This design was run with modified .lib files in place of the original ASAP7 PDK's. Gate delays, capacitances and power were changed (see the excerpt below), so these are not the results of the original ASAP7. The PDK's .lef, .gds and wire RC files are unchanged.

### config.mk
export PLATFORM = asap7
export DESIGN_NAME = mvu_simd_dot
export DESIGN_NICKNAME = d
export VERILOG_FILES = /design/src/rtl/mvu_simd_dot.sv
export SDC_FILE = /design/constraint.sdc
export NUM_CORES = 1
export LEC_CHECK = 0
export BC_NLDM_LIB_FILES = /design/modified/asap7sc7p5t_AO_RVT_FF_nldm_211120.lib /design/modified/asap7sc7p5t_INVBUF_RVT_FF_nldm_220122.lib /design/modified/asap7sc7p5t_OA_RVT_FF_nldm_211120.lib /design/modified/asap7sc7p5t_SIMPLE_RVT_FF_nldm_211120.lib /design/modified/asap7sc7p5t_SEQ_RVT_FF_nldm_220123.lib
export BUFFER_PORTS_ARGS = -buffer_cell BUFx2_ASAP7_75t_R
export CAP_MARGIN = 20
export CELL_PAD_IN_SITES_DETAIL_PLACEMENT = 1
export CELL_PAD_IN_SITES_GLOBAL_PLACEMENT = 1
export CORE_MARGIN = 1.2
export CORE_UTILIZATION = 45
export CORNER = BC
export CTS_BUF_LIST = BUFx4_ASAP7_75t_R
export CTS_CLUSTER_DIAMETER = 20
export DETAILED_ROUTE_END_ITERATION = 8
export GPL_TIMING_DRIVEN = 0
export HOLD_SLACK_MARGIN = 6.0
export PLACE_DENSITY = 0.77
export SYNTH_ARGS = -nofsm -noshare
export SYNTH_HDL_FRONTEND = slang
export SYNTH_SLANG_ARGS = --single-unit
### constraint.sdc
# times in ps, capacitances in fF
create_clock -name clk -period 776 [get_ports clk]
set_clock_uncertainty 20 [all_clocks]
set_input_delay 155.2 -clock clk [delete_from_list [all_inputs] [get_ports clk]]
set_output_delay 155.2 -clock clk [all_outputs]
set_load 0.5 [all_outputs]
### src/rtl/mvu_simd_dot.sv
`default_nettype none
// ============================================================================
// mvu_simd_dot : SIMD multiply + adder-tree dot-product slice with row
//                accumulation (integer, XNOR-popcount and binary-weight modes)
// Revision     : 1.0  initial release
// ============================================================================
module mvu_simd_dot #(
  parameter int SIMD       = 4,
  parameter int TI         = 4,
  parameter int TW         = 4,
  parameter int TO         = 16,
  parameter int OP_MODE    = 0,
  parameter int SIGNED_ACT = 1,
  parameter int SIGNED_WGT = 1
) (
  input  logic                 clk,
  input  logic                 rst,
  input  logic                 en,
  input  logic                 in_v,
  input  logic                 in_last,
  input  logic [SIMD*TI-1:0]   in_act,
  input  logic [SIMD*TW-1:0]   in_wgt,
  output logic                 out_v,
  output logic [TO-1:0]        out
);

  localparam logic [TO-1:0] c_zero = '0;

  logic [TO-1:0] w_prod [SIMD];
  logic [TO-1:0] r_prod [SIMD];
  logic          r_v1;
  logic          r_last1;
  logic [TO-1:0] r_acc;
  logic          r_first;
  logic [TO-1:0] w_sum;
  logic [TO-1:0] w_total;

  for (genvar i = 0; i < SIMD; i++) begin : g_lane
    logic [TI-1:0] w_a;
    logic [TW-1:0] w_w;
    assign w_a = in_act[i*TI +: TI];
    assign w_w = in_wgt[i*TW +: TW];

    if (OP_MODE == 1) begin : g_xnor
      assign w_prod[i] = {{(TO-1){1'b0}}, ~(w_a[0] ^ w_w[0])};
    end else begin : g_arith
      logic [TO-1:0] w_a_ext;
      if (SIGNED_ACT != 0) begin : g_act_s
        assign w_a_ext = {{(TO-TI){w_a[TI-1]}}, w_a};
      end else begin : g_act_u
        assign w_a_ext = {{(TO-TI){1'b0}}, w_a};
      end

      if (OP_MODE == 2) begin : g_bin
        assign w_prod[i] = w_w[0] ? w_a_ext : (c_zero - w_a_ext);
      end else begin : g_mul
        logic [TO-1:0] w_w_ext;
        if (SIGNED_WGT != 0) begin : g_wgt_s
          assign w_w_ext = {{(TO-TW){w_w[TW-1]}}, w_w};
        end else begin : g_wgt_u
          assign w_w_ext = {{(TO-TW){1'b0}}, w_w};
        end
        // Both operands pre-extended to TO, so the low TO bits of the
        // product are correct for any signedness mix.
        assign w_prod[i] = w_a_ext * w_w_ext;
      end
    end
  end

  always_comb begin
    w_sum = '0;
    for (int i = 0; i < SIMD; i++) begin
      w_sum = w_sum + r_prod[i];
    end
  end

  assign w_total = (r_first ? c_zero : r_acc) + w_sum;

  always_ff @(posedge clk) begin
    if (rst) begin
      r_v1    <= 1'b0;
      r_last1 <= 1'b0;
      r_acc   <= '0;
      r_first <= 1'b1;
      out_v   <= 1'b0;
      out     <= '0;
      for (int i = 0; i < SIMD; i++) begin
        r_prod[i] <= '0;
      end
    end else if (en) begin
      r_v1    <= in_v;
      r_last1 <= in_v & in_last;
      for (int i = 0; i < SIMD; i++) begin
        r_prod[i] <= w_prod[i];
      end

      out_v <= 1'b0;
      if (r_v1) begin
        if (r_last1) begin
          out     <= w_total;
          out_v   <= 1'b1;
          r_acc   <= '0;
          r_first <= 1'b1;
        end else begin
          r_acc   <= w_total;
          r_first <= 1'b0;
        end
      end
    end
  end

endmodule
`default_nettype wire

### asap7_excerpts/config.mk
# From asap7/config.mk (excerpt)
# The design's config.mk overrides what is set with ?=.
export DONT_USE_CELLS          = *x1p*_ASAP7* *xp*_ASAP7*
export DONT_USE_CELLS          += SDF* ICG*
export IO_PLACER_H             ?= M4
export IO_PLACER_V             ?= M5
export PLACE_DENSITY ?= 0.60
export MIN_ROUTING_LAYER       ?= M2
export MIN_CLK_ROUTING_LAYER   ?= M4
export MAX_ROUTING_LAYER       ?= M7
### asap7_excerpts/tech.lef
# From asap7/lef/asap7_tech_1x_201209.lef (excerpt)
LAYER M1
  TYPE ROUTING ;
  DIRECTION VERTICAL ;
  PITCH 0.036 ;
  WIDTH 0.018 ;
END M1
LAYER M2
  TYPE ROUTING ;
  DIRECTION HORIZONTAL ;
  WIDTH 0.018 ;
  PITCH 0.045 0.036 ;
END M2
LAYER M3
  TYPE ROUTING ;
  DIRECTION VERTICAL ;
  PITCH 0.036 ;
  WIDTH 0.018 ;
END M3
LAYER M4
  TYPE ROUTING ;
  DIRECTION HORIZONTAL ;
  PITCH 0.048 ;
  WIDTH 0.024 ;
END M4
LAYER M5
  TYPE ROUTING ;
  DIRECTION VERTICAL ;
  PITCH 0.048 ;
  WIDTH 0.024 ;
END M5
LAYER M6
  TYPE ROUTING ;
  DIRECTION HORIZONTAL ;
  PITCH 0.064 ;
  WIDTH 0.032 ;
END M6
LAYER M7
  TYPE ROUTING ;
  DIRECTION VERTICAL ;
  PITCH 0.064 ;
  WIDTH 0.032 ;
  TYPE ROUTING ;
  DIRECTION VERTICAL ;
END M7
# From asap7/lef/asap7sc7p5t_28_R_1x_220121a.lef (excerpt)
SITE asap7sc7p5t
  CLASS CORE ;
  SIZE 0.054 BY 0.270 ;
END asap7sc7p5t
### asap7_excerpts/setRC.tcl
# From asap7/setRC.tcl (excerpt)
# Resistance in kohm and capacitance in fF, per um of wire. Final timing uses extracted values instead.
set_layer_rc -layer M2 -resistance 4.62311E-02 -capacitance 1.84542E-01
set_layer_rc -layer M3 -resistance 3.63251E-02 -capacitance 1.53955E-01
set_layer_rc -layer M4 -resistance 2.03083E-02 -capacitance 1.89434E-01
set_layer_rc -layer M5 -resistance 1.93005E-02 -capacitance 1.71593E-01
set_layer_rc -layer M6 -resistance 1.18619E-02 -capacitance 1.76146E-01
set_layer_rc -layer M7 -resistance 1.25311E-02 -capacitance 1.47030E-01
set_wire_rc -signal -resistance 3.23151E-02 -capacitance 1.73323E-01
set_wire_rc -clock -resistance 5.13971E-02 -capacitance 1.44549E-01
### asap7_excerpts/modified/cells.lib
/* modified .lib: these are not the original PDK's values */
/* Excerpt of the modified library that the flow read. It holds, for a selection of cell families,
   the type with the most instances after synthesis of the first run. Some cells of the worst setup
   path after synthesis of the first run are included. Some of that path's arcs have their delay
   table, with only the index points near the path's slews and loads. Of an arc's conditions, only
   those that set its delay on the path are kept. Further tables are examples, with their first few
   index points only. Units and nominal conditions, the same in each file, are given once.
   Everything else is left out. */
/* /design/modified/asap7sc7p5t_AO_RVT_FF_nldm_211120.lib (modified) */
library (asap7sc7p5t_AO_RVT_FF_nldm_211120) {
  delay_model : table_lookup;
  capacitive_load_unit (1,ff);
  leakage_power_unit : "1pW";
  time_unit : "1ps";
  voltage_unit : "1V";
  nom_voltage : 0.77;
  lu_table_template (delay_template_7x7_x1) {
    variable_1 : input_net_transition;
    variable_2 : total_output_net_capacitance;
  }
  cell (AO21x1_ASAP7_75t_R) {
    area : 0.08748;
    leakage_power () {
      value : 91.8569;
    }
    pin (Y) {
      direction : output;
      function : "(A1 * A2) + (B)";
      timing () {
        related_pin : "A1";
        timing_sense : positive_unate;
        timing_type : combinational;
        cell_rise (delay_template_7x7_x1) {
          index_1 ("5, 10, 20");
          index_2 ("0.72, 1.44, 2.88");
          values ( \
            "8.85996, 10.4944, 13.422", \
            "9.49082, 11.128, 14.0517", \
            "10.5353, 12.2024, 15.1572" \
          );
        }
      }
    }
    pin (A1) {
      direction : input;
      capacitance : 0.682009;
    }
    pin (A2) {
      direction : input;
      capacitance : 0.69759;
    }
    pin (B) {
      direction : input;
      capacitance : 0.697909;
    }
  }
}
/* /design/modified/asap7sc7p5t_INVBUF_RVT_FF_nldm_220122.lib (modified) */
library (asap7sc7p5t_INVBUF_RVT_FF_nldm_211120) {
  lu_table_template (delay_template_7x7_x1) {
    variable_1 : input_net_transition;
    variable_2 : total_output_net_capacitance;
  }
  cell (BUFx2_ASAP7_75t_R) {
    area : 0.0729;
    leakage_power () {
      value : 71.3225;
    }
    pin (Y) {
      direction : output;
      function : "A";
      timing () {
        related_pin : "A";
        timing_sense : positive_unate;
        timing_type : combinational;
        cell_fall (delay_template_7x7_x1) {
          index_1 ("5, 10");
          index_2 ("2.88, 5.76, 11.52, 23.04");
          values ( \
            "15.4494, 19.2268, 26.0994, 39.4235", \
            "17.0726, 20.821, 27.6915, 41.0304" \
          );
        }
      }
    }
    pin (A) {
      direction : input;
      capacitance : 0.698221;
    }
  }
  cell (INVx1_ASAP7_75t_R) {
    area : 0.04374;
    leakage_power () {
      value : 42.0749;
    }
    pin (Y) {
      direction : output;
      function : "!A";
      timing () {
        related_pin : "A";
        timing_sense : negative_unate;
        timing_type : combinational;
        cell_rise (delay_template_7x7_x1) {
          index_1 ("20, 40, 80");
          index_2 ("0.72, 1.44, 2.88");
          values ( \
            "8.94693, 11.9012, 16.5565", \
            "11.9301, 15.8478, 22.0839", \
            "16.0349, 21.4139, 29.7268" \
          );
        }
      }
    }
    pin (A) {
      direction : input;
      capacitance : 0.909342;
    }
  }
}
/* /design/modified/asap7sc7p5t_OA_RVT_FF_nldm_211120.lib (modified) */
library (asap7sc7p5t_OA_RVT_FF_nldm_211120) {
  lu_table_template (delay_template_7x7_x1) {
    variable_1 : input_net_transition;
    variable_2 : total_output_net_capacitance;
  }
  cell (OA21x2_ASAP7_75t_R) {
    area : 0.10206;
    pin (Y) {
      direction : output;
      function : "(A1 * B) + (A2 * B)";
      timing () {
        related_pin : "B";
        timing_sense : positive_unate;
        timing_type : combinational;
        when : "(A1 * A2)";
        cell_fall (delay_template_7x7_x1) {
          index_1 ("5, 10");
          index_2 ("1.44, 2.88");
          values ( \
            "8.60271, 10.0406", \
            "9.75329, 11.1734" \
          );
        }
      }
    }
    pin (A1) {
      direction : input;
      capacitance : 0.711111;
    }
    pin (A2) {
      direction : input;
      capacitance : 0.745763;
    }
    pin (B) {
      direction : input;
      capacitance : 0.731769;
    }
  }
  cell (OAI22x1_ASAP7_75t_R) {
    area : 0.1458;
    leakage_power () {
      value : 98.464;
    }
    pin (Y) {
      direction : output;
      function : "(!A1 * !A2) + (!B1 * !B2)";
    }
    pin (A1) {
      direction : input;
      capacitance : 1.37729;
    }
    pin (A2) {
      direction : input;
      capacitance : 1.53547;
    }
    pin (B1) {
      direction : input;
      capacitance : 1.27005;
    }
    pin (B2) {
      direction : input;
      capacitance : 1.43665;
    }
  }
}
/* /design/modified/asap7sc7p5t_SIMPLE_RVT_FF_nldm_211120.lib (modified) */
library (asap7sc7p5t_SIMPLE_RVT_FF_nldm_250407) {
  lu_table_template (delay_template_7x7) {
    variable_1 : input_net_transition;
    variable_2 : total_output_net_capacitance;
  }
  power_lut_template (power_template_7x7) {
    variable_1 : input_transition_time;
    variable_2 : total_output_net_capacitance;
  }
  cell (AND2x2_ASAP7_75t_R) {
    area : 0.08748;
    cell_leakage_power : 82.2506;
    leakage_power () {
      value : 82.2506;
    }
    pin (Y) {
      direction : output;
      function : "(A * B)";
      timing () {
        related_pin : "A";
        timing_sense : positive_unate;
        timing_type : combinational;
        cell_fall (delay_template_7x7) {
          index_1 ("20, 40");
          index_2 ("1.44, 2.88");
          values ( \
            "15.6544, 17.4377", \
            "19.8145, 21.6765" \
          );
        }
      }
    }
    pin (A) {
      direction : input;
      capacitance : 0.701253;
    }
    pin (B) {
      direction : input;
      capacitance : 0.715494;
    }
  }
  cell (FAx1_ASAP7_75t_R) {
    area : 0.20412;
    cell_leakage_power : 139.613;
    leakage_power () {
      value : 139.613;
    }
    pin (CON) {
      direction : output;
      function : "(!A * !B) + (!A * !CI) + (!B * !CI)";
      timing () {
        related_pin : "CI";
        timing_sense : negative_unate;
        timing_type : combinational;
        when : "(!A * B)";
        cell_rise (delay_template_7x7) {
          index_1 ("5, 10, 20, 40, 80");
          index_2 ("1.44, 2.88");
          values ( \
            "14.0592, 20.1918", \
            "15.2341, 21.4108", \
            "17.7161, 23.8992", \
            "22.4918, 29.0426", \
            "29.2024, 37.681" \
          );
        }
      }
      internal_power () {
        related_pin : "CI";
        rise_power (power_template_7x7) {
          index_1 ("5, 10");
          index_2 ("0.72, 1.44, 2.88");
          values ( \
            "0.55252, 0.556325, 0.559128", \
            "0.544389, 0.550356, 0.55551" \
          );
        }
      }
    }
    pin (SN) {
      direction : output;
      function : "(A * B * !CI) + (A * !B * CI) + (!A * B * CI) + (!A * !B * !CI)";
    }
    pin (A) {
      direction : input;
      capacitance : 2.28847;
    }
    pin (B) {
      direction : input;
      capacitance : 2.51102;
    }
    pin (CI) {
      direction : input;
      capacitance : 1.84944;
    }
  }
  cell (NAND2x1_ASAP7_75t_R) {
    area : 0.08748;
    cell_leakage_power : 60.6089;
    leakage_power () {
      value : 60.6089;
    }
    pin (Y) {
      direction : output;
      function : "(!A) + (!B)";
      timing () {
        related_pin : "A";
        timing_sense : negative_unate;
        timing_type : combinational;
        cell_rise (delay_template_7x7) {
          index_1 ("5, 10");
          index_2 ("0.72, 1.44");
          values ( \
            "5.66111, 7.12276", \
            "6.85761, 8.32799" \
          );
        }
      }
    }
    pin (A) {
      direction : input;
      capacitance : 1.38109;
    }
    pin (B) {
      direction : input;
      capacitance : 1.3831;
    }
  }
  cell (NOR2x1_ASAP7_75t_R) {
    area : 0.08748;
    cell_leakage_power : 57.7999;
    leakage_power () {
      value : 57.7999;
    }
    pin (Y) {
      direction : output;
      function : "(!A * !B)";
      timing () {
        related_pin : "B";
        timing_sense : negative_unate;
        timing_type : combinational;
        cell_rise (delay_template_7x7) {
          index_1 ("5, 10");
          index_2 ("0.72, 1.44, 2.88");
          values ( \
            "4.06167, 5.39606, 7.96967", \
            "4.99851, 6.41247, 9.00708" \
          );
        }
      }
    }
    pin (A) {
      direction : input;
      capacitance : 1.28554;
    }
    pin (B) {
      direction : input;
      capacitance : 1.30294;
    }
  }
  cell (OR2x2_ASAP7_75t_R) {
    area : 0.08748;
    cell_leakage_power : 93.9831;
    leakage_power () {
      value : 93.9831;
    }
    pin (Y) {
      direction : output;
      function : "(A) + (B)";
    }
    pin (A) {
      direction : input;
      capacitance : 0.815249;
    }
    pin (B) {
      direction : input;
      capacitance : 0.8123;
    }
  }
  cell (OR3x1_ASAP7_75t_R) {
    area : 0.08748;
    pin (Y) {
      direction : output;
      function : "(A) + (B) + (C)";
      timing () {
        related_pin : "B";
        timing_sense : positive_unate;
        timing_type : combinational;
        cell_fall (delay_template_7x7) {
          index_1 ("10, 20, 40, 80");
          index_2 ("0.72, 1.44");
          values ( \
            "16.8281, 18.9511", \
            "18.6541, 20.7753", \
            "21.5696, 23.7607", \
            "26.101, 28.3993" \
          );
        }
      }
    }
    pin (A) {
      direction : input;
      capacitance : 0.928247;
    }
    pin (B) {
      direction : input;
      capacitance : 0.870726;
    }
    pin (C) {
      direction : input;
      capacitance : 0.917701;
    }
  }
  cell (XOR2x2_ASAP7_75t_R) {
    area : 0.16038;
    cell_leakage_power : 156.143;
    leakage_power () {
      value : 156.143;
    }
    pin (Y) {
      direction : output;
      function : "(A * !B) + (!A * B)";
      timing () {
        related_pin : "A";
        timing_sense : non_unate;
        timing_type : combinational;
        cell_rise (delay_template_7x7) {
          index_1 ("5, 10, 20");
          index_2 ("1.44, 2.88, 5.76");
          values ( \
            "15.9602, 17.7464, 20.7871", \
            "16.974, 18.7631, 21.8032", \
            "18.7372, 20.5278, 23.5698" \
          );
        }
      }
      internal_power () {
        related_pin : "B";
        rise_power (power_template_7x7) {
          index_1 ("5, 10");
          index_2 ("1.44, 2.88");
          values ( \
            "1.9953, 2.01614", \
            "1.97641, 2.00146" \
          );
        }
      }
    }
    pin (A) {
      direction : input;
      capacitance : 1.27466;
    }
    pin (B) {
      direction : input;
      capacitance : 1.38463;
    }
  }
}
/* /design/modified/asap7sc7p5t_SEQ_RVT_FF_nldm_220123.lib (modified) */
library (asap7sc7p5t_SEQ_RVT_FF_nldm_220123) {
  lu_table_template (delay_template_7x7) {
    variable_1 : input_net_transition;
    variable_2 : total_output_net_capacitance;
  }
  power_lut_template (passive_power_template_7x1) {
    variable_1 : input_transition_time;
  }
  cell (DFFHQNx1_ASAP7_75t_R) {
    area : 0.2916;
    leakage_power () {
      value : 152.205;
    }
    pin (QN) {
      direction : output;
      function : "IQN";
      timing () {
        related_pin : "CLK";
        timing_sense : non_unate;
        timing_type : rising_edge;
        cell_rise (delay_template_7x7) {
          index_1 ("5, 10");
          index_2 ("0.72, 1.44");
          values ( \
            "34.43, 37.8279", \
            "36.0344, 39.3917" \
          );
        }
      }
    }
    pin (CLK) {
      direction : input;
      capacitance : 0.589871;
      internal_power () {
        when : "(!D * !QN)";
        fall_power (passive_power_template_7x1) {
          index_1 ("5, 10, 20");
          values ( \
            "1.24819, 1.23812, 1.22915" \
          );
        }
      }
    }
    pin (D) {
      direction : input;
      capacitance : 0.702125;
    }
    ff (IQN,IQNN) {
      clocked_on : "CLK";
      next_state : "!D";
    }
  }
}
(results with the modified .lib)
# The excerpt's cells in the synthesized netlist of the first run
# synth_cells_by_type
cell	count	total_area_um2
INVx1	141	6.167
FAx1	72	14.697
DFFHQNx1	68	19.829
AND2x2	62	5.424
XOR2x2	42	6.736
NAND2x1	40	3.499
NOR2x1	40	3.499
OAI22x1	34	4.957
BUFx2	25	1.822
AO21x1	23	2.012
OR2x2	13	1.137
OA21x2	9	0.919
OR3x1	6	0.525
types not in the excerpt (23)	171	21.535
total	746	92.758

# Cell delays on the worst setup path before layout of the first run
# OpenSTA, ideal clock, no wires.
# synth_launch
path_type	input-to-reg
input_arrival_ps	155.2
# synth_arcs
cell	arc	edge_in_out	input_slew_ps	output_load_fF	arc_delay_ps	out_arrival_ps
BUFx2	A->Y	fall->fall	0.0	7.36	19.5	174.7
INVx1	A->Y	fall->rise	20.9	1.40	11.9	186.6
AND2x2	B->Y	rise->rise	14.3	2.29	14.7	201.4
FAx1	A->SN	rise->fall	8.7	1.85	34.1	235.4
FAx1	CI->CON	fall->rise	27.1	2.56	24.3	259.8
FAx1	CON->SN	rise->fall	37.7	0.91	11.8	271.5
INVx1	A->Y	fall->rise	21.6	1.85	13.6	285.1
FAx1	CI->SN	rise->fall	16.9	1.96	36.8	321.9
AND2x2	A->Y	fall->fall	31.9	1.85	18.7	340.6
FAx1	CI->CON	fall->rise	7.1	1.85	16.3	356.8
FAx1	CI->CON	rise->fall	31.2	2.15	19.8	376.7
OR3x1	B->Y	fall->fall	27.3	0.72	19.7	396.4
OA21x2	B->Y	fall->fall	7.4	1.30	9.0	405.4
NOR2x1	B->Y	fall->rise	5.8	0.70	4.2	409.6
# synth_path_end
t_arrival_ps	409.6
t_required_ps	740.6
setup_slack_ps	331.0

(results with the modified .lib)
==> run metrics, run 1 <==
Power Total 0.986 mW; CP delay by family, top adder cells; PortBufs 37; clock-pin slew on the worst setup and hold paths 22 ps; via count 6051; Syn. warnings 1; share of the synthesized area in the top cell type 0.214; H-tree depth 3; Post-Route WL 1790 µm; Comb pwr share 0.615; synthesized area per cell 0.124 µm²; count of cell types in the netlist 36; startpoint types flip-flop; Flop pwr share 0.277; grt ovf 0; Post-CTS Resized 0; worst path arrival time 488 ps; post-synthesis compound-gate area fraction 0.170; first drt pass iteration count 4; Yosys top cell by area DFFHQNx1; Final HPWL DP 1530 µm; max-cap violations 0; Hold WC Path Type reg2reg; WS Path Type reg2reg; Net Count, Synth 855; Die Width 16.8 µm; Area contributors post-synth DFFHQNx1 (21%), FAx1 (16%), XOR2x2 (7.3%); GP Congestion 0.565; most common cell in the netlist INVx1; Via density 6.70; PwrDens 9850 nW/µm²; cell at the slowest stage of the critical path FAx1; Rel. slew slack 0.559; Slew @ Worst Pin 141 ps; Placement Rows 52; delay of the slowest cell on the worst path 86 ps; WL per Instance 1.98 µm; critical path capture point type flip-flop; Clk network pwr share 0.108; VDD IR max 3.82 mV; detailed router's first-iteration violation count 133; Final period util 0.605; Post-route DRC 0; CP Max Fanout 7; Die Footprint 281 µm²; Final setup viols 0; chip height 16.8 µm; total track usage 0.0802; Clock Tree Buf Depth 2; Non-Filler Instances 903; nets@finish 903; Final Hold Viols 0; postcts setup bufs 0; fillers 1393; crit-path cells INVx1, FAx1, INVx1, FAx1, INVx1, FAx1, XOR2x2, AND4x2, AND4x2, OR4x2, XNOR2x2, OAI22x1; Root Driver BUFx4; synth cell count leaders INVx1 (141), FAx1 (72), DFFHQNx1 (68); worst skew pair latency 50 ps; Max Fclk 2130 MHz; area of the mapped netlist 92.8 µm²; vias in the first global route 6263; cts bufs inserted 9; pre-CTS setup slack 308 ps; Sw Pwr 0.377 mW; Leakage 66.3 nW; Period minus WS final 470 ps; ant diodes 0; Seq/Total Area, Yosys 0.214; Final Util 0.498; cts hold-fix bufs 0; first-pass GRT wire length 2960 µm; ANT nets after route 0; Gate Count Post-Synth 746; pin count of the biggest net entering global routing 15; CP Buf/Inv Count 3; Sw Ratio 0.382; Final Worst Setup Slack 306 ps; # IOs 54; Core Region 201 µm²; P&R area growth vs syn 7.88%; post-synthesis adder-cell area fraction 0.180; Starting Density 0.462; setup TNS 0 ps; Simple-Gate Fraction of Synth Area 0.194; XOR/XNOR Fraction of Synth Area 0.146; FFs w/ async S/R, synth 0; cell count after placement 887; CTS Sinks 68; Synth Flop Type DFFHQNx1; layout cell share with drive strength beyond 1 0.385; Slew Viols, Final 0; Pint 0.609 mW; number of synthesized register bits 68; unrepaired setup endpoints after global routing no; CTS tree built; outcome completed; combinational family with the most area after synthesis simple AND/OR/NAND/NOR gates; Worst EP required 794 ps
layout make-up:
class	count	area [µm²]	area share
Multi-Input combinational cell	500	64.0	0.640
Sequential cell	68	19.8	0.198
Inverter	146	6.49	0.0648
Tap cell	104	3.03	0.0303
Buffer	32	2.43	0.0243
Clock buffer	9	0.919	0.00918
Clock inverter	7	0.656	0.00656
Timing Repair Buffer	37	2.70	0.0270
cells by family after synthesis:
| logic type | after synthesis |
|---|---|
| compound gates | 129 |
| xor+xnor | 84 |
| fa+ha+maj | 87 |
| buf+inv | 178 |
| flops | 68 |
| simple gates | 200 |
power by group through the flow:
stage                     clock network (mW)  logic, mW  registers [mW]
final                                  0.106      0.607           0.273
after global routing                   0.111      0.627           0.274
after detailed placement                   0      0.609           0.282
after floorplan                            0      0.556           0.281
after CTS                              0.107      0.610           0.273
after global placement                     0      0.604           0.282
final timing paths:
path / endpoint / cells past startpoint / slack, ps / startpoint
setup reg to reg: out[15] / 12 / 306 / r_prod[1][14]
setup / recovery: out[15] / 12 / 306 / r_prod[1][14]
hold reg to reg: r_prod[3][1] / 1 / 15 / r_prod[3][1]
hold / removal: r_prod[3][1] / 1 / 15 / r_prod[3][1]
state kept, by name, summed over array words and instances (netlist names):
signal / flops
out: 16
out_v: 1
r_acc: 16
r_first: 1
r_last1: 1
r_prod: 32
r_v1: 1
layer usage:
layer | vias to the layer above | wire [µm] | global-route usage
M7 | - | 0 | 0
M5 | 0 | 68 | 0.0246
M6 | 0 | 0 | 0
M3 | 212 | 995 | 0.185
M2 | 3481 | 646 | 0.162
M1 | 2305 | - | -
M4 | 53 | 78 | 0.0140
cells in the final DEF, fill, tap and decap left out, types with 9 or more instances in the layout:
master	count
AND2x2	62
AND3x1	24
AO21x1	23
BUFx2	62
BUFx4	9
DFFHQNx1	68
FAx1	72
INVx1	141
MAJx2	15
NAND2x1	40
NOR2x1	40
OA211x2	25
OA21x2	9
OAI21x1	11
OAI22x1	34
OR2x2	13
XNOR2x2	40
XOR2x2	42
per-stage QoR:
stage                     hold slack (ps)  area [µm²]
after floorplan                      13.9        92.8
after global placement               14.7        98.5
after detailed placement             14.8        98.5
after CTS                            14.8         100
after global routing                 15.9         100
final                                14.7         100
Power figures use the tool's default switching activity.
==> run 2, diff against run 1 <==
PLACE_DENSITY = 0.8   (was 0.77)
clock period = 430 ps   (was 776 ps; I/O delays follow)
(results with the modified .lib)
==> run 2 against run 1 <==
  * Global-route usage about the same
  * Final area rose by 0.86%
  * First-iteration DRC count increased by 32%
  * Sequential share of layout area fell by 0.15 points
  * Critical path depth rose by 6
  * Critical endpoint unchanged
  * Clock power is 64% higher
  * Highest routed layer unchanged
  * Non-clock buffer count increased by 10
  * Die area is the same
  * Critical path type unchanged
  * Worst setup slack got worse by 290 ps
  * Sequential power grew 81%
  * Via count rose by 1.4%
  * Register-to-register slack got worse by 290 ps
==> run metrics, run 2 (synthesized netlist as in run 1, its figures left out) <==
Final HPWL DP 1510 µm (-1.2%); layout cell share with drive strength beyond 1 0.397 (+0.0113); Core Region 201 µm² (unchanged); grt ovf 0 (unchanged); worst r2r path cells 18 (+6); most common cell after layout, fill and taps aside INVx1; Die Width 16.8 µm (unchanged); total track usage 0.0807 (+0.000492); Slew Viols, Final 0 (unchanged); worst skew pair latency 49 ps (about the same); Root Driver BUFx4; CP delay by family, top adder cells; Worst R2R Setup Slack 14 ps (-292 ps); Max Fclk 2400 MHz (+13%); cts bufs inserted 9 (unchanged); via count 6134 (+1.4%); Hold WC Path Type reg2reg; cts hold-fix bufs 0 (unchanged); CP Buf/Inv Count 5 (+2); Final period util 0.967 (+0.362); Min Hold Slack 14.6 ps (-0.109 ps); Power Total 1.80 mW (+83%); Via density 6.72 (+0.26%); vias in the first global route 6411 (+2.4%); ant diodes 0 (unchanged); Worst EP required 447 ps (-347 ps); crit-path cells INVx2, BUFx4f, NOR2x1, FAx1, INVx1, FAx1, INVx1, FAx1, NOR2x1, NAND2x1, FAx1, INVx1, MAJx2, OAI21x1, AND4x2, OR4x2, XNOR2x2, OAI22x1; # IOs 54 (unchanged); P&R area growth vs syn 8.80%; pin count of the biggest net entering global routing 13 (-2); startpoint types flip-flop; Final Hold Viols 0 (unchanged); WS Path Type reg2reg; most frequent cells in the layout INVx1 (139), FAx1 (72), DFFHQNx1 (67); VDD IR max 6.28 mV (+65%); max-cap violations 0 (unchanged); detailed router's first-iteration violation count 175 (+32%); clock-pin slew on the worst setup and hold paths 20 ps (-3 ps); Crit path top cell by count FAx1; nets@finish 913 (+1.1%); Leakage 66.9 nW (+0.94%); Post-Route WL 1790 µm (-0.17%); Finished Cell Area 101 µm² (+0.86%); max FFs per register 32 (unchanged); H-tree depth 3 (unchanged); chip height 16.8 µm (unchanged); unrepaired setup endpoints after global routing no; Post-route DRC 0 (unchanged); hold path depth 1 (unchanged); Clock Tree Buf Depth 2 (unchanged); delay of the slowest cell on the worst path 50 ps (-36 ps); R2R Path End out[15]; CTS tree built; outcome completed; Hold EP r_prod[1][1]; first drt pass iteration count 4 (unchanged); CP Max Fanout 10 (+3); PwrDens 17800 nW/µm² (+81%); WL per Instance 1.96 µm (-1.3%); cell count after placement 887 (unchanged); GP Congestion 0.576 (+2.0%); most flop-heavy register r_prod; Final Worst Setup Slack 14.1 ps (-292 ps); hold path startpoint r_prod[1][1]; worst path arrival time 433 ps (-55 ps); Placement Rows 52 (unchanged); Die Footprint 281 µm² (unchanged); Slew @ Worst Pin 139 ps (-1.56 ps); cell at the slowest stage of the critical path DFFHQNx2; Period minus WS final 416 ps (-53.8 ps); first-pass GRT wire length 3000 µm (+1.3%); CTS Sinks 68 (unchanged); pre-CTS setup slack -25.7 ps (-333 ps); Starting Density 0.462 (unchanged); Rel. slew slack 0.564 (+0.00486); critical path capture point type flip-flop; Largest regs r_prod (32), out (16), r_acc (16); ANT nets after route 0 (unchanged); PortBufs 37 (unchanged); post-placement cell area 98.5 µm² (about the same); Non-Filler Instances 913 (+1.1%); reg2reg start r_first; Final setup viols 0 (unchanged)
-- run 2: cell types whose count changed in the layout (fill, tap and decap cells not counted) --
| cell | before | now |
|---|---|---|
| BUFx3 | 7 | 16 |
| DFFHQNx1 | 68 | 67 |
| INVx6 | 2 | 0 |
| BUFx6f | 0 | 1 |
| BUFx2 | 62 | 61 |
| INVx5 | 1 | 0 |
| INVx2 | 3 | 8 |
| BUFx4f | 0 | 1 |
| INVx1 | 141 | 139 |
| DFFHQNx2 | 0 | 1 |
-- run 2: area by class of cell --
type / count / area (µm²)
flip-flops and latches: 68 / 19.8
multi-input cells: 500 / 64.0
repair buffers: 47 / 3.63
clock buffers: 9 / 0.919
plain buffers: 32 / 2.48
inverters: 146 / 6.53
clock inverters: 7 / 0.481
fillers: 1398 / 100
well taps: 104 / 3.03
-- run 2: worst max path at each step --
| stage | start | cells after the start | slack (ps) | end |
|---|---|---|---|---|
| floorplan | r_prod[2][14] | 13 | 4 | r_acc[12] |
| global placement | r_first | 15 | -21 | r_acc[12] |
| detailed placement | r_first | 15 | -26 | r_acc[12] |
| CTS | r_first | 18 | 9 | out[15] |
| global route | r_prod[1][14] | 12 | 0.4 | out[15] |
| finish | r_first | 18 | 14 | out[15] |
-- run 2: repair_timing --
action,CTS,global route
setup buffers,8,2
endpoints found under the setup margin,11,1
pin swaps,4,2
endpoints found under the hold margin,0,0
resized for setup,3,2
-- run 2: per-layer routing --
metal	up-vias	global-route usage	wire, µm
M1	2323	-	-
M2	3530	0.169	661
M3	235	0.182	976
M4	46	0.0172	97
M5	0	0.0208	52
M6	0	0	0
M7	-	0	0
-- run 2: power by group --
part | total, mW | leakage [nW] | switching (mW) | internal, mW
Sequential | 0.493 | 11.2 | 0.0209 | 0.472
Clock | 0.174 | 0.961 | 0.106 | 0.0675
Combinational | 1.13 | 54.8 | 0.550 | 0.585
Total | 1.80 | 66.9 | 0.677 | 1.12
-- run 2: through the flow --
step           TNS [ps]   util
6_report              0  0.502
5_1_grt               0  0.502
4_1_cts               0  0.501
3_5_place_dp       -191  0.490
3_3_place_gp       -142  0.490
2_1_floorplan         0      -
==> run 3, diff against run 2 <==
CORE_MARGIN = 1.5   (was 1.2)
CORE_UTILIZATION = 44   (was 45)
CTS_BUF_LIST = not set   (was BUFx4_ASAP7_75t_R)
PLACE_DENSITY = 0.78   (was 0.8)
(results with the modified .lib)
==> run 3 against run 2 <==
  * Via count shrank 1.4%
  * Critical path depth fell by 6
  * Global-route usage decreased by 0.54 points
  * Maximum frequency is 0.30% higher
  * Count of clock-buffer cells in the layout increased by 1
  * First-iteration DRC count decreased by 21%
  * Flip-flop and latch count stayed put
  * Non-clock buffer count decreased by 1
  * Largest cell class unchanged
==> run metrics, run 3 (synthesized netlist as in run 1, its figures left out) <==
outcome completed; most common cell after layout, fill and taps aside INVx1; unrepaired setup endpoints after global routing no; startpoint types flip-flop; Max Fclk 2410 MHz (+0.30%); Final setup viols 0 (unchanged); # IOs 54 (unchanged); M4 routed WL 88 µm (-9.3%); WL M3 1030 µm (+5.7%); Power Total 1.83 mW (+1.5%); cts bufs inserted 9 (unchanged); CP Max Fanout 7 (-3); ANT nets after route 0 (unchanged); Comb pwr share 0.619 (-0.011); Post-Route WL 1830 µm (+2.5%); first-pass GRT wire length 3010 µm (+0.30%); Rel. slew slack 0.563 (-0.00122); Final HPWL DP 1560 µm (+3.1%); CTS tree built; Sw Ratio 0.373 (-0.00227); most frequent cells in the layout INVx1 (138), FAx1 (72), DFFHQNx1 (67); vias in the first global route 6302 (-1.7%); Leakage 67.3 nW (+0.53%); Placement Rows 53 (+1.9%); ant diodes 0 (unchanged); WL per Instance 2.00 µm (+2.4%); H-tree depth 3 (unchanged); WS Path Type reg2reg; chip height 17.5 µm (+4.5%); GP Congestion 0.571 (-0.97%); Die Width 17.5 µm (+4.5%); first drt pass iteration count 4 (unchanged); max-cap violations 0 (unchanged); max FFs per register 32 (unchanged); Clk network pwr share 0.112 (+0.016); Die Footprint 307 µm² (+9.3%); fillers 1416 (+1.3%); Slew @ Worst Pin 140 ps (+0.390 ps); M2 wire length 667 µm (+0.91%); Final period util 0.964 (-0.00285); CTS Sinks 68 (unchanged); via count 6049 (-1.4%); Core Region 207 µm² (+3.1%); post-placement cell area 98.6 µm² (about the same); clock-pin slew on the worst setup and hold paths 20 ps (about the same); critical path capture point type flip-flop; Largest regs r_prod (32), out (16), r_acc (16); PwrDens 18100 nW/µm² (+1.2%); Clock Tree Buf Depth 2 (unchanged); worst skew pair latency 51 ps (about the same); P&R area growth vs syn 9.15%; Slew Viols, Final 0 (unchanged); Via density 6.62 (-1.5%); nets@finish 912 (-0.11%); Starting Density 0.448 (-0.0138); Pint 1.15 mW (+1.9%); Post-route DRC 0 (unchanged); Hold WC Path Type reg2reg; Sw Pwr 0.683 mW (+0.89%); total track usage 0.0753 (-0.00542); Min Hold Slack 14.9 ps (+0.254 ps); cts hold-fix bufs 0 (unchanged); pin count of the biggest net entering global routing 14 (+1); PortBufs 37 (unchanged); Period minus WS final 415 ps (-1.22 ps); Final Hold Viols 0 (unchanged); VDD IR max 6.09 mV (-3.1%); worst path arrival time 434 ps (about the same); Worst EP required 449 ps (+2 ps); grt ovf 0 (unchanged); detailed router's first-iteration violation count 138 (-21%); Root Driver BUFx4; most flop-heavy register r_prod; Flop pwr share 0.269 (-0.005); layout cell share with drive strength beyond 1 0.397 (+0.000491); Finished Cell Area 101 µm² (+0.32%)
## run 3: worst paths after layout
| path | start | end | slack [ps] | cells after the start |
|---|---|---|---|---|
| setup / recovery | r_prod[1][14] | out[15] | 15 | 12 |
| hold / removal | r_prod[1][1] | r_prod[1][1] | 15 | 1 |
| hold reg to reg | r_prod[1][1] | r_prod[1][1] | 15 | 1 |
| setup reg to reg | r_prod[1][14] | out[15] | 15 | 12 |
## run 3: repair_timing
item / in CTS / in global routing
resized for setup: 3 / 3
setup endpoints to repair: 14 / 1
pin swaps: 4 / 3
setup buffers: 8 / 1
## run 3: cell type report
class                           count  area [µm²]  area share
Inverter                          146        6.53      0.0645
Clock buffer                       10        1.24      0.0122
Buffer                             32        2.51      0.0248
Tap cell                          106        3.09      0.0305
Sequential cell                    68        19.8       0.196
Clock inverter                      6       0.481     0.00475
Multi-Input combinational cell    500        64.0       0.632
Timing Repair Buffer               46        3.54      0.0350
## run 3: metrics by stage
step | worst slack, ps | TNS, ps | utilization | cells
finish | 15.3 | 0 | 0.489 | 914
global route | 0.506 | 0 | 0.489 | 914
CTS | 7.22 | 0 | 0.488 | 913
detailed placement | -32.4 | -268 | 0.476 | 889
global placement | -21.2 | -144 | 0.476 | 889
floorplan | 4.48 | 0 | - | 746
## run 3: layer usage
| layer | share of wire | vias to the layer above | global-route usage |
|---|---|---|---|
| M3 | 0.56 | 184 | 0.173 |
| M1 | - | 2318 | - |
| M4 | 0.048 | 43 | 0.0198 |
| M6 | 0 | 0 | 0 |
| M7 | 0 | - | 0 |
| M5 | 0.023 | 0 | 0.0141 |
| M2 | 0.36 | 3504 | 0.154 |
## run 3: power groups by stage
| stage | clock, mW | sequential (mW) | combinational [mW] |
|---|---|---|---|
| floorplan | 0 | 0.507 | 1.00 |
| global placement | 0 | 0.509 | 1.09 |
| detailed placement | 0 | 0.509 | 1.10 |
| CTS | 0.206 | 0.493 | 1.14 |
| global route | 0.213 | 0.494 | 1.17 |
| finish | 0.204 | 0.493 | 1.13 |
## run 3: critical path, stage by stage (launching register included)
cell      delay [ps]
DFFHQNx1          56
INVx2             41
FAx1              37
INVx1             15
FAx1              28
INVx1             16
FAx1              68
XOR2x2            32
AND4x2            24
AND4x2            21
OR4x2             14
XNOR2x2           19
OAI22x1            7
